**src/rtl/uart_pkg.sv**
```systemverilog
// uart_pkg: shared UART types and constants for the receive and transmit engines
package uart_pkg;
   localparam int OVERSAMPLE_DEFAULT = 16;
   localparam int UART_DATA_W = 8;
   typedef enum logic [2:0] {RX_IDLE, RX_START, RX_DATA, RX_PARITY, RX_STOP} rx_state_t;
endpackage

```
**src/rtl/uart_baud_tick.sv**
```systemverilog
// uart_baud_tick: loadable down-counter producing one tick every div+1 clk cycles
module uart_baud_tick #(
   parameter int DIV_W = 16
) (
   input  logic             clk,
   input  logic             rst,
   input  logic             load,
   input  logic [DIV_W-1:0] div,
   output logic             tick
);
   logic [DIV_W-1:0] cnt;
   assign tick = (cnt == '0);
   always_ff @(posedge clk) begin
      if (rst) cnt <= '0;
      else if (load || tick) cnt <= div;
      else cnt <= cnt - 1'b1;
   end
endmodule

```
**src/rtl/uart_receiver.sv**
```systemverilog
// uart_receiver: 16x oversampled UART receive engine with optional parity and framing check
module uart_receiver
   import uart_pkg::*;
#(
   parameter int OVERSAMPLE = OVERSAMPLE_DEFAULT,
   parameter int DIV_W      = 16
) (
   input  logic                   clk,
   input  logic                   rst,
   input  logic                   rx,
   input  logic [DIV_W-1:0]       baud_div,
   input  logic                   parity_en,
   input  logic                   parity_odd,
   output logic [UART_DATA_W-1:0] recv_data,
   output logic                   recv_int,
   output logic                   recv_error,
   output logic                   recv_busy
);
   localparam int TW = $clog2(OVERSAMPLE);
   localparam int BW = $clog2(UART_DATA_W);
   rx_state_t state, state_n;
   logic rx_meta, rx_sync, rx_prev;
   logic [TW-1:0] tcnt, tcnt_n;
   logic [BW-1:0] bcnt, bcnt_n;
   logic [UART_DATA_W-1:0] shreg, shreg_n, data_n;
   logic [DIV_W-1:0] div_q, div_n;
   logic perr, perr_n, int_n, err_n, pen_q, pen_n, podd_q, podd_n;
   logic load, tick, sample;
   uart_baud_tick #(.DIV_W(DIV_W)) u_baud_tick (
      .clk (clk),
      .rst (rst),
      .load(load),
      .div (load ? baud_div : div_q),
      .tick(tick)
   );
   always_ff @(posedge clk) begin
      if (rst) {rx_meta, rx_sync, rx_prev} <= 3'b111;
      else {rx_meta, rx_sync, rx_prev} <= {rx, rx_meta, rx_sync};
   end
   assign recv_busy = (state != RX_IDLE);
   // START samples at mid-bit; every later sample is one full bit period after the previous one
   always_comb begin
      state_n = state;
      tcnt_n  = tcnt;
      bcnt_n  = bcnt;
      shreg_n = shreg;
      perr_n  = perr;
      data_n  = recv_data;
      int_n   = 1'b0;
      err_n   = 1'b0;
      div_n   = div_q;
      pen_n   = pen_q;
      podd_n  = podd_q;
      load    = 1'b0;
      sample  = tick && (state == RX_START ? tcnt == TW'(OVERSAMPLE/2-1) : tcnt == TW'(OVERSAMPLE-1));
      if (tick) tcnt_n = sample ? '0 : tcnt + 1'b1;
      case (state)
         RX_IDLE: if (!rx_sync && rx_prev) begin
            state_n = RX_START;
            load    = 1'b1;
            tcnt_n  = '0;
            bcnt_n  = '0;
            perr_n  = 1'b0;
            div_n   = baud_div;
            pen_n   = parity_en;
            podd_n  = parity_odd;
         end
         RX_START: if (sample) state_n = rx_sync ? RX_IDLE : RX_DATA;
         RX_DATA: if (sample) begin
            shreg_n = {rx_sync, shreg[UART_DATA_W-1:1]};
            bcnt_n  = bcnt + 1'b1;
            if (bcnt == BW'(UART_DATA_W-1)) state_n = pen_q ? RX_PARITY : RX_STOP;
         end
         RX_PARITY: if (sample) begin
            perr_n  = (^shreg ^ rx_sync) != podd_q;
            state_n = RX_STOP;
         end
         // return to IDLE mid-stop-bit so a back-to-back start edge is not missed
         RX_STOP: if (sample) begin
            state_n = RX_IDLE;
            int_n   = rx_sync && !perr;
            err_n   = !(rx_sync && !perr);
            data_n  = (rx_sync && !perr) ? shreg : recv_data;
         end
         default: state_n = RX_IDLE;
      endcase
   end
   always_ff @(posedge clk) begin
      if (rst) begin
         state      <= RX_IDLE;
         tcnt       <= '0;
         bcnt       <= '0;
         shreg      <= '0;
         perr       <= 1'b0;
         recv_data  <= '0;
         recv_int   <= 1'b0;
         recv_error <= 1'b0;
         div_q      <= '0;
         pen_q      <= 1'b0;
         podd_q     <= 1'b0;
      end else begin
         state      <= state_n;
         tcnt       <= tcnt_n;
         bcnt       <= bcnt_n;
         shreg      <= shreg_n;
         perr       <= perr_n;
         recv_data  <= data_n;
         recv_int   <= int_n;
         recv_error <= err_n;
         div_q      <= div_n;
         pen_q      <= pen_n;
         podd_q     <= podd_n;
      end
   end
endmodule

```
**config.mk**
```make
export PLATFORM = asap7
export DESIGN_NAME = uart_receiver
export DESIGN_NICKNAME = d
export VERILOG_FILES = /design/src/rtl/uart_pkg.sv /design/src/rtl/uart_baud_tick.sv /design/src/rtl/uart_receiver.sv
export SDC_FILE = /design/constraint.sdc
export NUM_CORES = 1
export LEC_CHECK = 0
export BUFFER_PORTS_ARGS = -buffer_cell BUFx3_ASAP7_75t_R
export CELL_PAD_IN_SITES_DETAIL_PLACEMENT = 0
export CELL_PAD_IN_SITES_GLOBAL_PLACEMENT = 1
export CORE_MARGIN = 3
export CORE_UTILIZATION = 44
export CORNER = WC
export DETAILED_ROUTE_END_ITERATION = 10
export GPL_TIMING_DRIVEN = 0
export MAX_ROUTING_LAYER = M5
export PLACE_DENSITY = 0.87
export SETUP_SLACK_MARGIN = 2.0
export SYNTH_ARGS = -nofsm -noshare
export SYNTH_HDL_FRONTEND = slang
export SYNTH_SLANG_ARGS = --single-unit
export TNS_END_PERCENT = 10
```
**constraint.sdc**
```tcl
# times in ps, capacitances in fF
create_clock -name clk -period 430 [get_ports clk]
set_input_delay 43 -clock clk [delete_from_list [all_inputs] [get_ports clk]]
set_output_delay 43 -clock clk [all_outputs]
set_load 0.5 [all_outputs]
```
## Word level (Yosys, flattened, before mapping)

Index checks and enable logic that the tools add are counted.

- Add/sub/neg operators: 3
- Equal/unequal tests: 14
- Multiplexer cells: 24
- Bitwise logic cells: 3
- Reduce and logical (&&, ||, !) cells: 20

Operators with widths:

| kind | count |
|---|---|
| $mux 16 | 2 |
| $mux 3 | 9 |
| $logic_not 16->1 | 1 |
| $mux 4 | 4 |
| $sub 16x1->16 const B | 1 |
| $pmux 3 s5 | 1 |
| $ne 2x2->1 const B | 6 |
| $reduce_and 3->1 | 3 |
| $reduce_xor 8->1 | 1 |
| $eq 3x2->1 const B | 2 |
| $eq 3x3->1 const B | 2 |
| $pmux 3 s2 | 1 |
| $reduce_and 6->1 | 1 |
| $mux 1 | 5 |
| $add 4x1->4 const B | 1 |
| $eq 4x3->1 const B | 1 |
| $eq 4x4->1 const B | 1 |
| $reduce_and 2->1 | 2 |
| $reduce_bool 2->1 | 2 |
| $add 3x1->3 const B | 1 |
| $eq 3x1->1 const B | 1 |
| $logic_and 1x1->1 | 3 |
| $logic_not 1->1 | 3 |
| $logic_not 3->1 | 1 |
| 8 further kinds | 9 |

- Register bits: 66
- Input bits: 21
- Output and inout port bits: 11
- Logic and storage cells: 79

## Longest topological paths before layout

Gate-level depths: netlist (run 1).

- Depth after elaboration: 7
- Mapped depth: 9
- Depth with buffers taken out: 5

## By module

Synthesis (run 1) repeated with hierarchy kept, for this count alone.

- Cell total of the unflattened synthesis: 381
- Area, all modules: 50.068 um^2

Modules (own cells, without submodules):

| module | times used | cells each | area an instance (um^2) | seq. area each (um^2) |
|---|---|---|---|---|
| uart_receiver | 1 | 279 | 36.202 | 14.580 |
| uart_baud_tick | 1 | 102 | 13.866 | 4.666 |

## Worst setup path after synthesis (run 1)

No wires, ideal clock.

- Path kind: register to register
- Start: register u_baud_tick.cnt[0]
- End: register shreg[0]
- Setup time: 7.9 ps
- Arrival: 434.7 ps
- Required time: 422.1 ps
- Path slack: -12.6 ps
- Cell stages (with the launch flop): 10
- Buffers on the path: 4
- Clock period less this slack: 442.6 ps
- Path through: DFFHQNx1 -> AND4x2 -> AND3x4 -> BUFx12f -> AND3x1 -> BUFx6f -> BUFx12f -> NAND2x1 -> OA211x2 -> BUFx6f

- Word-level cells in the longest chain between the ends: 3

RTL lines:

| what | line | RTL |
|---|---|---|
| start, declared | uart_baud_tick.sv:11 | `logic [DIV_W-1:0] cnt;` |
| start signal, assigned | uart_baud_tick.sv:15 | `else if (load \|\| tick) cnt <= div;` |
| start signal, assigned | uart_baud_tick.sv:16 | `else cnt <= cnt - 1'b1;` |
| $logic_not 16->1 | uart_baud_tick.sv:12 | `assign tick = (cnt == '0);` |
| $logic_and 1x1->1 | uart_receiver.sv:55 | `sample = tick && (state == RX_START ? tcnt == TW'(OVERSAMPLE/2-1) : tcnt == TW'(OVERSAMPLE-1));` |
| $reduce_and 2->1 (no source line) | -- |  |
| end signal, assigned | uart_receiver.sv:105 | `shreg <= shreg_n;` |
| end, declared | uart_receiver.sv:25 | `logic [UART_DATA_W-1:0] shreg, shreg_n, data_n;` |

Every way passes these cells.
A chain may end at the register's enable or synchronous reset.

## Worst setup path in the final report (run 1)

- Start: register state[0]
- End: register state[0]

- Word-level cells in the longest chain between the ends: 5
- Elaborated cells on any way between the ends: 15
- Classes of those cells: eq/ne (10); mux (2); reduce/logical (3)

RTL lines:

| what | line | RTL |
|---|---|---|
| start, declared | uart_receiver.sv:21 | `rx_state_t state, state_n;` |
| start signal, assigned | uart_receiver.sv:102 | `state <= state_n;` |
| $eq 3x1->1 | uart_receiver.sv:55, uart_receiver.sv:57 |  |
| $mux 1 | uart_receiver.sv:55 |  |
| $logic_and 1x1->1 | uart_receiver.sv:55 |  |
| $ne 2x2->1 (no source line) | -- |  |
| $reduce_and 6->1 (no source line) | -- |  |

Several ways; a longest one is shown, not always the timed one.

==> run_results.csv, run 1 <==
group,metric,value,unit
synthesis,syn-num-nets,392,
route,drtIter0Drc,99,
sta,finalCriticalPeriod,425.7,ps
route,drt-total-wl,944,um
synthesis,synth.avg_cell_area,0.1356,sq um
route,remaining_drc_errors,0,
route,ant_nets,0,
sta,setup_viol,0,
synthesis,ys_top_cells_by_area,"DFFHQNx1 38%, XNOR2x2 7.3%, OA211x2 6.3%",
route,highest-signal-layer,"M5",
synthesis,yosysMostFrequentCell,"DFFHQNx1",
sta,hold_viol_final,0,
setup_path,crit_chain,"BUFx3 -> OA31x2 -> NOR3x1 -> BUFx3 -> AND4x1 -> OA31x2",
setup_path,worstPathRequired,506,ps
synthesis,synth_cells,371,
route,vias,3266,
grt,grt_pass1_wl,1475,um
clock_tree,clkLatencyLatePin,92,ps
setup_path,cp_max_fo,10,
route,wl_m3,458,um
sta,final_max_slew_viol_count,0,
clock_tree,cts.sinks,66,
synthesis,async_flop_share,0,
die,die_w,16.69,um
placement,pre_cts_ws,-37.03,ps
route,wl_m2,370,um
setup_path,critPathMaxStageDelay,110,ps
synthesis,synth_seq_cells,66,
clock_tree,cts.path.max_buffers,2,
setup_path,cpMaxStageDelayCell,"DFFHQNx1",
route,drt_pass1_iterations,3,
grt,grt-ovfl-total,0,
synthesis,seq_area_frac_synth,0.3825,
clock_tree,path_clk_slew,34,ps
power_and_ir_drop,p_total,0.4696,mW
worst_hold_path,hold_path_class,"in2reg",
setup_path,critical_path_class,"reg2reg",
placement,io_buffers,31,
synthesis,yosysTopAreaCell,"DFFHQNx1",
die,fp.dieH,16.69,um
clock_tree,htree_num_levels,3,
route,vias_per_cell,6.269,
power_and_ir_drop,p_leak,878.2,nW
outcome,outcome,"complete, no violations",
power_and_ir_drop,power.density,7783,nW/um^2
placement,dp_hpwl,676,um
sta,tightestPinTransition,104.4,ps
setup_path,worst_setup_path_start_kind,"flip-flop",
power_and_ir_drop,peakVddDrop,4.947,mV
clock_tree,cts_root_buf,"BUFx4",
sta,rsz0062_at_grt,"yes",
sta,finalClockSkew,6.942,ps
route,routed-wl-m4,70,um
sta,setup_slack,4.287,ps
route,avgRoutedWirePerCell,1.812,um
sta,relSlewSlack,0.6738,
die,ios,32,
die,die-area,278.7,sq um
sta,fmax,2349,MHz
synthesis,ys_types,33,
setup_path,cp.arrival,502,ps
grt,grt_usage,0.05279,
synthesis,synthTopCellsByCount,"66 x DFFHQNx1, 36 x INVx1, 30 x NAND2x1",
grt,grt_pass1_vias,3065,
synthesis,yosysTopAreaCellShare,0.3825,
run,cap_violations,0,
grt,grt_max_degree,12,
clock_tree,cts-buffers-inserted,9,
layout,final_layout_size_suffix_gt1_frac,0.5191,
layout,diodes,0,
synthesis,synth_flop_cell,"DFFHQNx1",
synthesis,ys_warn_count,1,
clock_tree,cts_tree,"done",
sta,min_period_over_period,0.9900,
die,start_util,0.4610,
setup_path,critical-path-top-delay-family,"buffers and inverters",
layout,nNetsFinal,461,
die,fp-row-count,38,
placement,gp_congestion,0.5865,
layout,area_growth,19.91,%
die,coreArea,109.1,sq um
setup_path,cp_num_buf_inv,2,
synthesis,synth_area,50.32,sq um
setup_path,cp-end-kind,"flip-flop",
## where the power goes
| part | switching [mW] | leakage (nW) | total [mW] | internal [mW] |
|---|---|---|---|---|
| combinational | 0.0566 | 659 | 0.152 | 0.0945 |
| sequential | 0.00979 | 175 | 0.183 | 0.173 |
| clock | 0.0521 | 44.7 | 0.135 | 0.0825 |
## layout by cell type, fill, tap and decap left out, types with 2 or more instances in the layout
cell      netlist  layout
OA22x2         15      15
AND3x1         13      13
DFFHQNx1       66      66
BUFx3          19      57
AND4x1          9       6
BUFx4           0       9
BUFx6f          4       7
BUFx2          24      41
NOR2x1         19      19
XNOR2x2        23      23
AND2x4          0       2
OA21x2          3       3
OA31x2          3       3
AO32x1          3       3
AOI21x1         4       4
AO21x1         12      12
BUFx24          0       2
INVx1          36      35
AND4x2          1       4
XOR2x2          2       2
OR5x1           2       2
NAND2x1        30      30
OA211x2        27      27
OR3x1           3       3
AND5x2          0       2
OR2x2           6       6
BUFx4f          0       4
AND2x2         19      17
AND5x1         14      12
OAI21x1         3       3
AOI211x1        3       3
## flip-flops by register name, summed over array words and instances, names as in the netlist, 3 cells and up
name             count
bcnt                 3
div_q               16
recv_data            8
shreg                8
state                3
tcnt                 4
u_baud_tick.cnt     16
## tightest hold or removal path: cells and delay by family
family	cells	cell delay, ps
buffers and inverters	2	47
AND/OR/NAND/NOR	1	33
## logic make-up (layout without fill, tap and decap cells)
kind of cell,after synthesis,in the layout,synth area share
flops,66,66,0.3825
buf+inv,85,159,0.1211
compound gates,74,74,0.1843
xor+xnor,25,25,0.07969
simple gates,121,121,0.2324
## what timing repair did
action                                  CTS  global route
endpoints found under the hold margin     1             0
pin swaps                                 6             3
setup buffers                            17            10
resized for setup                        11            12
cloned                                    0             1
endpoints found under the setup margin   37            34
hold buffers                              1             0
## through the flow
step,hold WS (ps),instances,setup TNS [ps],area [sq um],utilization
after global placement,70.58,478,-680.0,55.24,0.5061
after detailed placement,69.07,478,-770.2,55.24,0.5061
after CTS,6.205,512,0,59.65,0.5465
after global routing,2.262,521,-47.10,60.33,0.5528
final,8.116,521,0,60.33,0.5528
after floorplan,59.36,371,-11.23,50.32,-
## routing by layer
layer / GRT usage / up-vias
M1: - / 1387
M2: 0.08108 / 1731
M3: 0.07996 / 122
M4: 0.01884 / 26
M5: 0.01814 / 0
M6: - / 0
M7: - / -
## layout make-up
type                            instances  area, sq um
Clock inverter                          1      0.07290
Clock buffer                           15        2.304
Sequential cell                        66        19.25
Tap cell                               76        2.216
Multi-Input combinational cell        220        25.49
Inverter                               36        1.589
Timing Repair Buffer                   60        5.016
Fill cell                             544        48.81
Buffer                                 47        4.403
## worst paths after layout
check                start        to  slack [ps]  cells past startpoint
setup / recovery  state[0]  state[0]           4                      6
hold / removal          rx   rx_meta           8                      3
setup reg to reg  state[0]  state[0]           4                      6
hold reg to reg    rx_meta   rx_sync          66                      1
No activity file was read; power rests on OpenSTA's default activity.
==> inputs of run 2 (changes only) <==
--- a/config.mk
+++ b/config.mk
@@ -14,7 +14,7 @@
 export DETAILED_ROUTE_END_ITERATION = 10
 export GPL_TIMING_DRIVEN = 0
 export MAX_ROUTING_LAYER = M5
-export PLACE_DENSITY = 0.87
+export PLACE_DENSITY_LB_ADDON = 0.12
 export SETUP_SLACK_MARGIN = 2.0
 export SYNTH_ARGS = -nofsm -noshare
 export SYNTH_HDL_FRONTEND = slang
==> run_results.csv, run 2 (synthesized netlist as in run 1, its figures left out) <==
group,metric,value,unit
clock_tree,cts-buffers-inserted,9,
layout,final_core_util,0.5521,
power_and_ir_drop,p_leak,877.2,nW
worst_hold_path,hold_path_class,"in2reg",
sta,rsz0062_at_grt,"yes",
layout,fin_cells,521,
setup_path,cp_max_fo,8,
layout,area_growth,19.76,%
outcome,outcome,"complete, no violations",
sta,final_max_slew_viol_count,0,
placement,pre_cts_ws,-36.36,ps
sta,relSlewSlack,0.6628,
sta,finalClockSkew,7.074,ps
sta,min_period_over_period,0.9775,
placement,io_buffers,31,
grt,grt_max_degree,18,
layout,stdcell_area,60.26,sq um
die,ios,32,
clock_tree,htree_num_levels,3,
grt,grt-ovfl-total,0,
clock_tree,clkLatencyLatePin,92,ps
layout,diodes,0,
die,coreArea,109.1,sq um
placement,dp_hpwl,692.5,um
power_and_ir_drop,p_total,0.4618,mW
die,die-area,278.7,sq um
sta,finalCriticalPeriod,420.3,ps
layout,layout_commonest_cell,"DFFHQNx1",
power_and_ir_drop,peakVddDrop,4.093,mV
grt,grt_pass1_wl,1500,um
grt,grt_pass1_vias,3073,
clock_tree,cts.path.max_buffers,2,
layout,final_layout_size_suffix_gt1_frac,0.5213,
route,vias_per_cell,6.242,
setup_path,cp-end-kind,"flip-flop",
setup_path,worstPathRequired,517,ps
die,start_util,0.4610,
route,drt_pass1_iterations,2,
run,cap_violations,0,
die,fp.dieH,16.69,um
route,remaining_drc_errors,0,
sta,tightestPinTransition,107.9,ps
setup_path,worst_setup_path_start_kind,"flip-flop",
power_and_ir_drop,power.density,7663,nW/um^2
setup_path,cp.arrival,507,ps
die,fp-row-count,38,
layout,nNetsFinal,461,
sta,setup_slack,9.691,ps
route,ant_nets,0,
clock_tree,cts_root_buf,"BUFx4",
setup_path,critical_path_class,"reg2reg",
sta,setup_viol,0,
clock_tree,cts_tree,"done",
layout,reg_top3,"div_q x16, u_baud_tick.cnt x16",
placement,place_area,55.24,sq um
grt,grt_usage,0.05341,
route,avgRoutedWirePerCell,1.812,um
die,die_w,16.69,um
placement,dp.cells,478,
clock_tree,cts.sinks,66,
sta,timing.hold.ws,10.98,ps
layout,layout_common_cells,"66 x DFFHQNx1, 49 x BUFx3, 47 x BUFx2, 35 x INVx1, 30 x NAND2x1",
placement,gp_congestion,0.5729,
sta,hold_viol_final,0,
route,vias,3252,
route,drtIter0Drc,104,
route,drt-total-wl,944,um
sta,tns,0,ps
clock_tree,path_clk_slew,33,ps
sta,fmax,2379,MHz
==> run 2: changes by cell type in the layout (fill, tap and decap cells not counted), sizes merged <==
cell,before,now
INV,37,38
BUF,122,121
==> run 2: layout make-up <==
cell class / instances / area [sq um]
Fill cell: 589 / 48.89
Clock inverter: 2 / 0.1458
Buffer: 48 / 4.549
Multi-Input combinational cell: 220 / 25.66
Inverter: 36 / 1.589
Clock buffer: 14 / 1.954
Sequential cell: 66 / 19.25
Tap cell: 76 / 2.216
Timing Repair Buffer: 59 / 4.899
==> run 2: where the power goes <==
group	switching, mW	internal (mW)
logic	0.0568	0.0997
clock network	0.0511	0.0693
registers	0.0106	0.173
==> run 2: repair_timing <==
action,in CTS,in global routing
setup buffers,14,12
resized for setup,14,7
hold endpoints to repair,1,0
setup endpoints to repair,37,35
hold buffers,1,0
pin swaps,4,5
cloned,0,1
==> run 2: critical path, stage by stage (launching register included) <==
cell and delay [ps]:
DFFHQNx1 97, AND4x1 76, AND2x2 55, NAND2x1 27, OR5x1 76, BUFx2 45, AO21x1 37
==> run 2: final timing paths <==
kind         cells after the start                start  slack (ps)      endpoint
max                              6  u_baud_tick.cnt[13]          10  recv_data[4]
min                              3                   rx          11       rx_meta
max reg2reg                      6  u_baud_tick.cnt[13]          10  recv_data[4]
min reg2reg                      1              rx_meta          69       rx_sync
==> run 2: routing by layer <==
layer / track usage / vias to the layer above / wire, um
M1: - / 1387 / -
M2: 0.08642 / 1729 / 389
M3: 0.07807 / 100 / 448
M4: 0.02078 / 36 / 66
M5: 0.01532 / 0 / 40
M6: - / 0 / 0
M7: - / - / 0
==> inputs of run 3 (changes only) <==
--- a/config.mk
+++ b/config.mk
@@ -9,7 +9,7 @@
 export CELL_PAD_IN_SITES_DETAIL_PLACEMENT = 0
 export CELL_PAD_IN_SITES_GLOBAL_PLACEMENT = 1
 export CORE_MARGIN = 3
-export CORE_UTILIZATION = 44
+export CORE_UTILIZATION = 40
 export CORNER = WC
 export DETAILED_ROUTE_END_ITERATION = 10
 export GPL_TIMING_DRIVEN = 0
==> run_results.csv, run 3 (synthesized netlist as in run 1, its figures left out) <==
group,metric,value,unit
power_and_ir_drop,switching_power,0.1154,mW
outcome,outcome,"complete, no violations",
sta,setup_slack,11.58,ps
setup_path,worst_setup_path_start_kind,"flip-flop",
sta,finalClockSkew,5.982,ps
route,drt-total-wl,962,um
setup_path,cp_max_fo,9,
die,start_util,0.4168,
placement,dp.cells,482,
route,routed-wl-m4,63,um
layout,reg_top3,"div_q x16, u_baud_tick.cnt x16",
layout,nNetsFinal,461,
power_and_ir_drop,power.density,7279,nW/um^2
layout,layout_common_cells,"66 x DFFHQNx1, 53 x BUFx3, 38 x BUFx2, 34 x INVx1, 30 x NAND2x1",
setup_path,cp-end-kind,"flip-flop",
power_and_ir_drop,peakVddDrop,2.648,mV
run,cap_violations,0,
grt,grt_max_degree,11,
route,drt_pass1_iterations,2,
setup_path,path_common_cell,"BUFx6f",
clock_tree,htree_num_levels,3,
power_and_ir_drop,p_leak,881.2,nW
setup_path,crit_chain,"BUFx6f -> INVx2 -> AND5x2 -> AND3x1 -> BUFx6f -> BUFx12f -> NAND2x1 -> OA211x2 -> BUFx6f",
layout,fillers,671,
route,vias_per_cell,6.162,
clock_tree,path_clk_slew,32,ps
power_and_ir_drop,intPower,0.3215,mW
clock_tree,clkLatencyLatePin,90,ps
grt,grt_pass1_wl,1547,um
route,avgRoutedWirePerCell,1.836,um
placement,place_area,55.36,sq um
sta,fmax,2390,MHz
power_and_ir_drop,swShare,0.2635,
sta,hold_viol_final,0,
placement,io_buffers,31,
setup_path,worstPathRequired,519,ps
layout,diodes,0,
sta,setup_viol,0,
die,coreArea,120.7,sq um
die,fp-row-count,40,
power_and_ir_drop,share_comb_of_total_power,0.357,
layout,fin_cells,524,
route,remaining_drc_errors,0,
placement,dp_hpwl,704.3,um
route,vias,3229,
route,drtIter0Drc,72,
sta,relSlewSlack,0.6725,
sta,min_period_over_period,0.9731,
setup_path,critPathMaxStageDelay,83,ps
setup_path,cp_num_buf_inv,5,
sta,finalCriticalPeriod,418.4,ps
sta,final_max_slew_viol_count,0,
power_and_ir_drop,pwr-share-seq,0.420,
grt,grt-ovfl-total,0,
route,wl_m2,409,um
die,fp.dieH,17.22,um
layout,layout_commonest_cell,"DFFHQNx1",
clock_tree,cts_root_buf,"BUFx4",
placement,pre_cts_ws,-39.15,ps
clock_tree,cts-buffers-inserted,9,
die,die_w,17.22,um
die,ios,32,
sta,timing.hold.ws,10.08,ps
layout,multi_input_area,25.50,sq um
die,die-area,296.4,sq um
layout,stdcell_area,60.14,sq um
setup_path,cp.arrival,508,ps
layout,seq_area,19.25,sq um
setup_path,cpMaxStageDelayCell,"DFFHQNx1",
grt,grt_pass1_vias,3197,
route,wl_m3,458,um
sta,rsz0062_at_grt,"yes",
setup_path,critical-path-top-delay-family,"buffers and inverters",
layout,final_layout_size_suffix_gt1_frac,0.5225,
clock_tree,cts.sinks,66,
grt,grt_usage,0.05204,
sta,tightestPinTransition,104.8,ps
clock_tree,cts_tree,"done",
power_and_ir_drop,p_clk_frac,0.223,
clock_tree,cts.path.max_buffers,2,
setup_path,critical_path_class,"reg2reg",
layout,final_core_util,0.4982,
power_and_ir_drop,p_total,0.4378,mW
route,ant_nets,0,
sta,tns,0,ps
layout,area_growth,19.53,%
worst_hold_path,hold_path_class,"in2reg",
placement,gp_congestion,0.5792,
[run 3: cell count changes in the layout (fill, tap and decap cells not counted), moves of 3 or more]
cell / previous run / this run
BUFx4f: 3 / 6
BUFx3: 49 / 53
BUFx2: 47 / 38
BUFx6f: 9 / 13
[run 3: power by group through the flow]
| stage | Sequential (mW) | Combinational [mW] | Clock [mW] |
|---|---|---|---|
| 2_1_floorplan | 0.193 | 0.117 | 0 |
| 3_3_place_gp | 0.194 | 0.129 | 0 |
| 3_5_place_dp | 0.195 | 0.130 | 0 |
| 4_1_cts | 0.184 | 0.151 | 0.0999 |
| 5_1_grt | 0.185 | 0.163 | 0.105 |
| 6_report | 0.184 | 0.156 | 0.0977 |
[run 3: cell type report]
type / instances / area share
Multi-Input combinational cell: 220 / 0.4240
Sequential cell: 66 / 0.3200
Timing Repair Buffer: 59 / 0.08461
Buffer: 48 / 0.07903
Tap cell: 80 / 0.03879
Inverter: 36 / 0.02667
Clock buffer: 14 / 0.02570
Clock inverter: 1 / 0.001212
[run 3: what timing repair did]
item,in CTS,in global routing
endpoints found under the setup margin,39,33
pin swaps,6,5
setup buffers,19,7
gates resized for setup,20,10
gates cloned,0,1
hold buffers,1,0
hold endpoints to repair,1,0
[run 3: worst reg2reg max path, delay by kind of cell, from the launching register on]
kind	cells	stage delay (ps)
AND/OR/NAND/NOR	3	121
buffers and inverters	5	157
AO/OA/AOI/OAI	1	56
flip-flops	1	83
[run 3: worst paths after layout]
check                               from  depth (start not counted)  slack, ps  endpoint
worst max-delay path            state[1]                          9         12  shreg[0]
worst min-delay path                  rx                          3         10   rx_meta
worst max register to register  state[1]                          9         12  shreg[0]
worst min register to register   rx_meta                          1         69   rx_sync
[run 3: metal layers]
metal	vias up	track usage	share of wire
M1	1386	-	-
M2	1731	0.08379	0.43
M3	88	0.07834	0.48
M4	24	0.01912	0.065
M5	0	0.01354	0.032
M6	0	-	0
M7	-	-	0
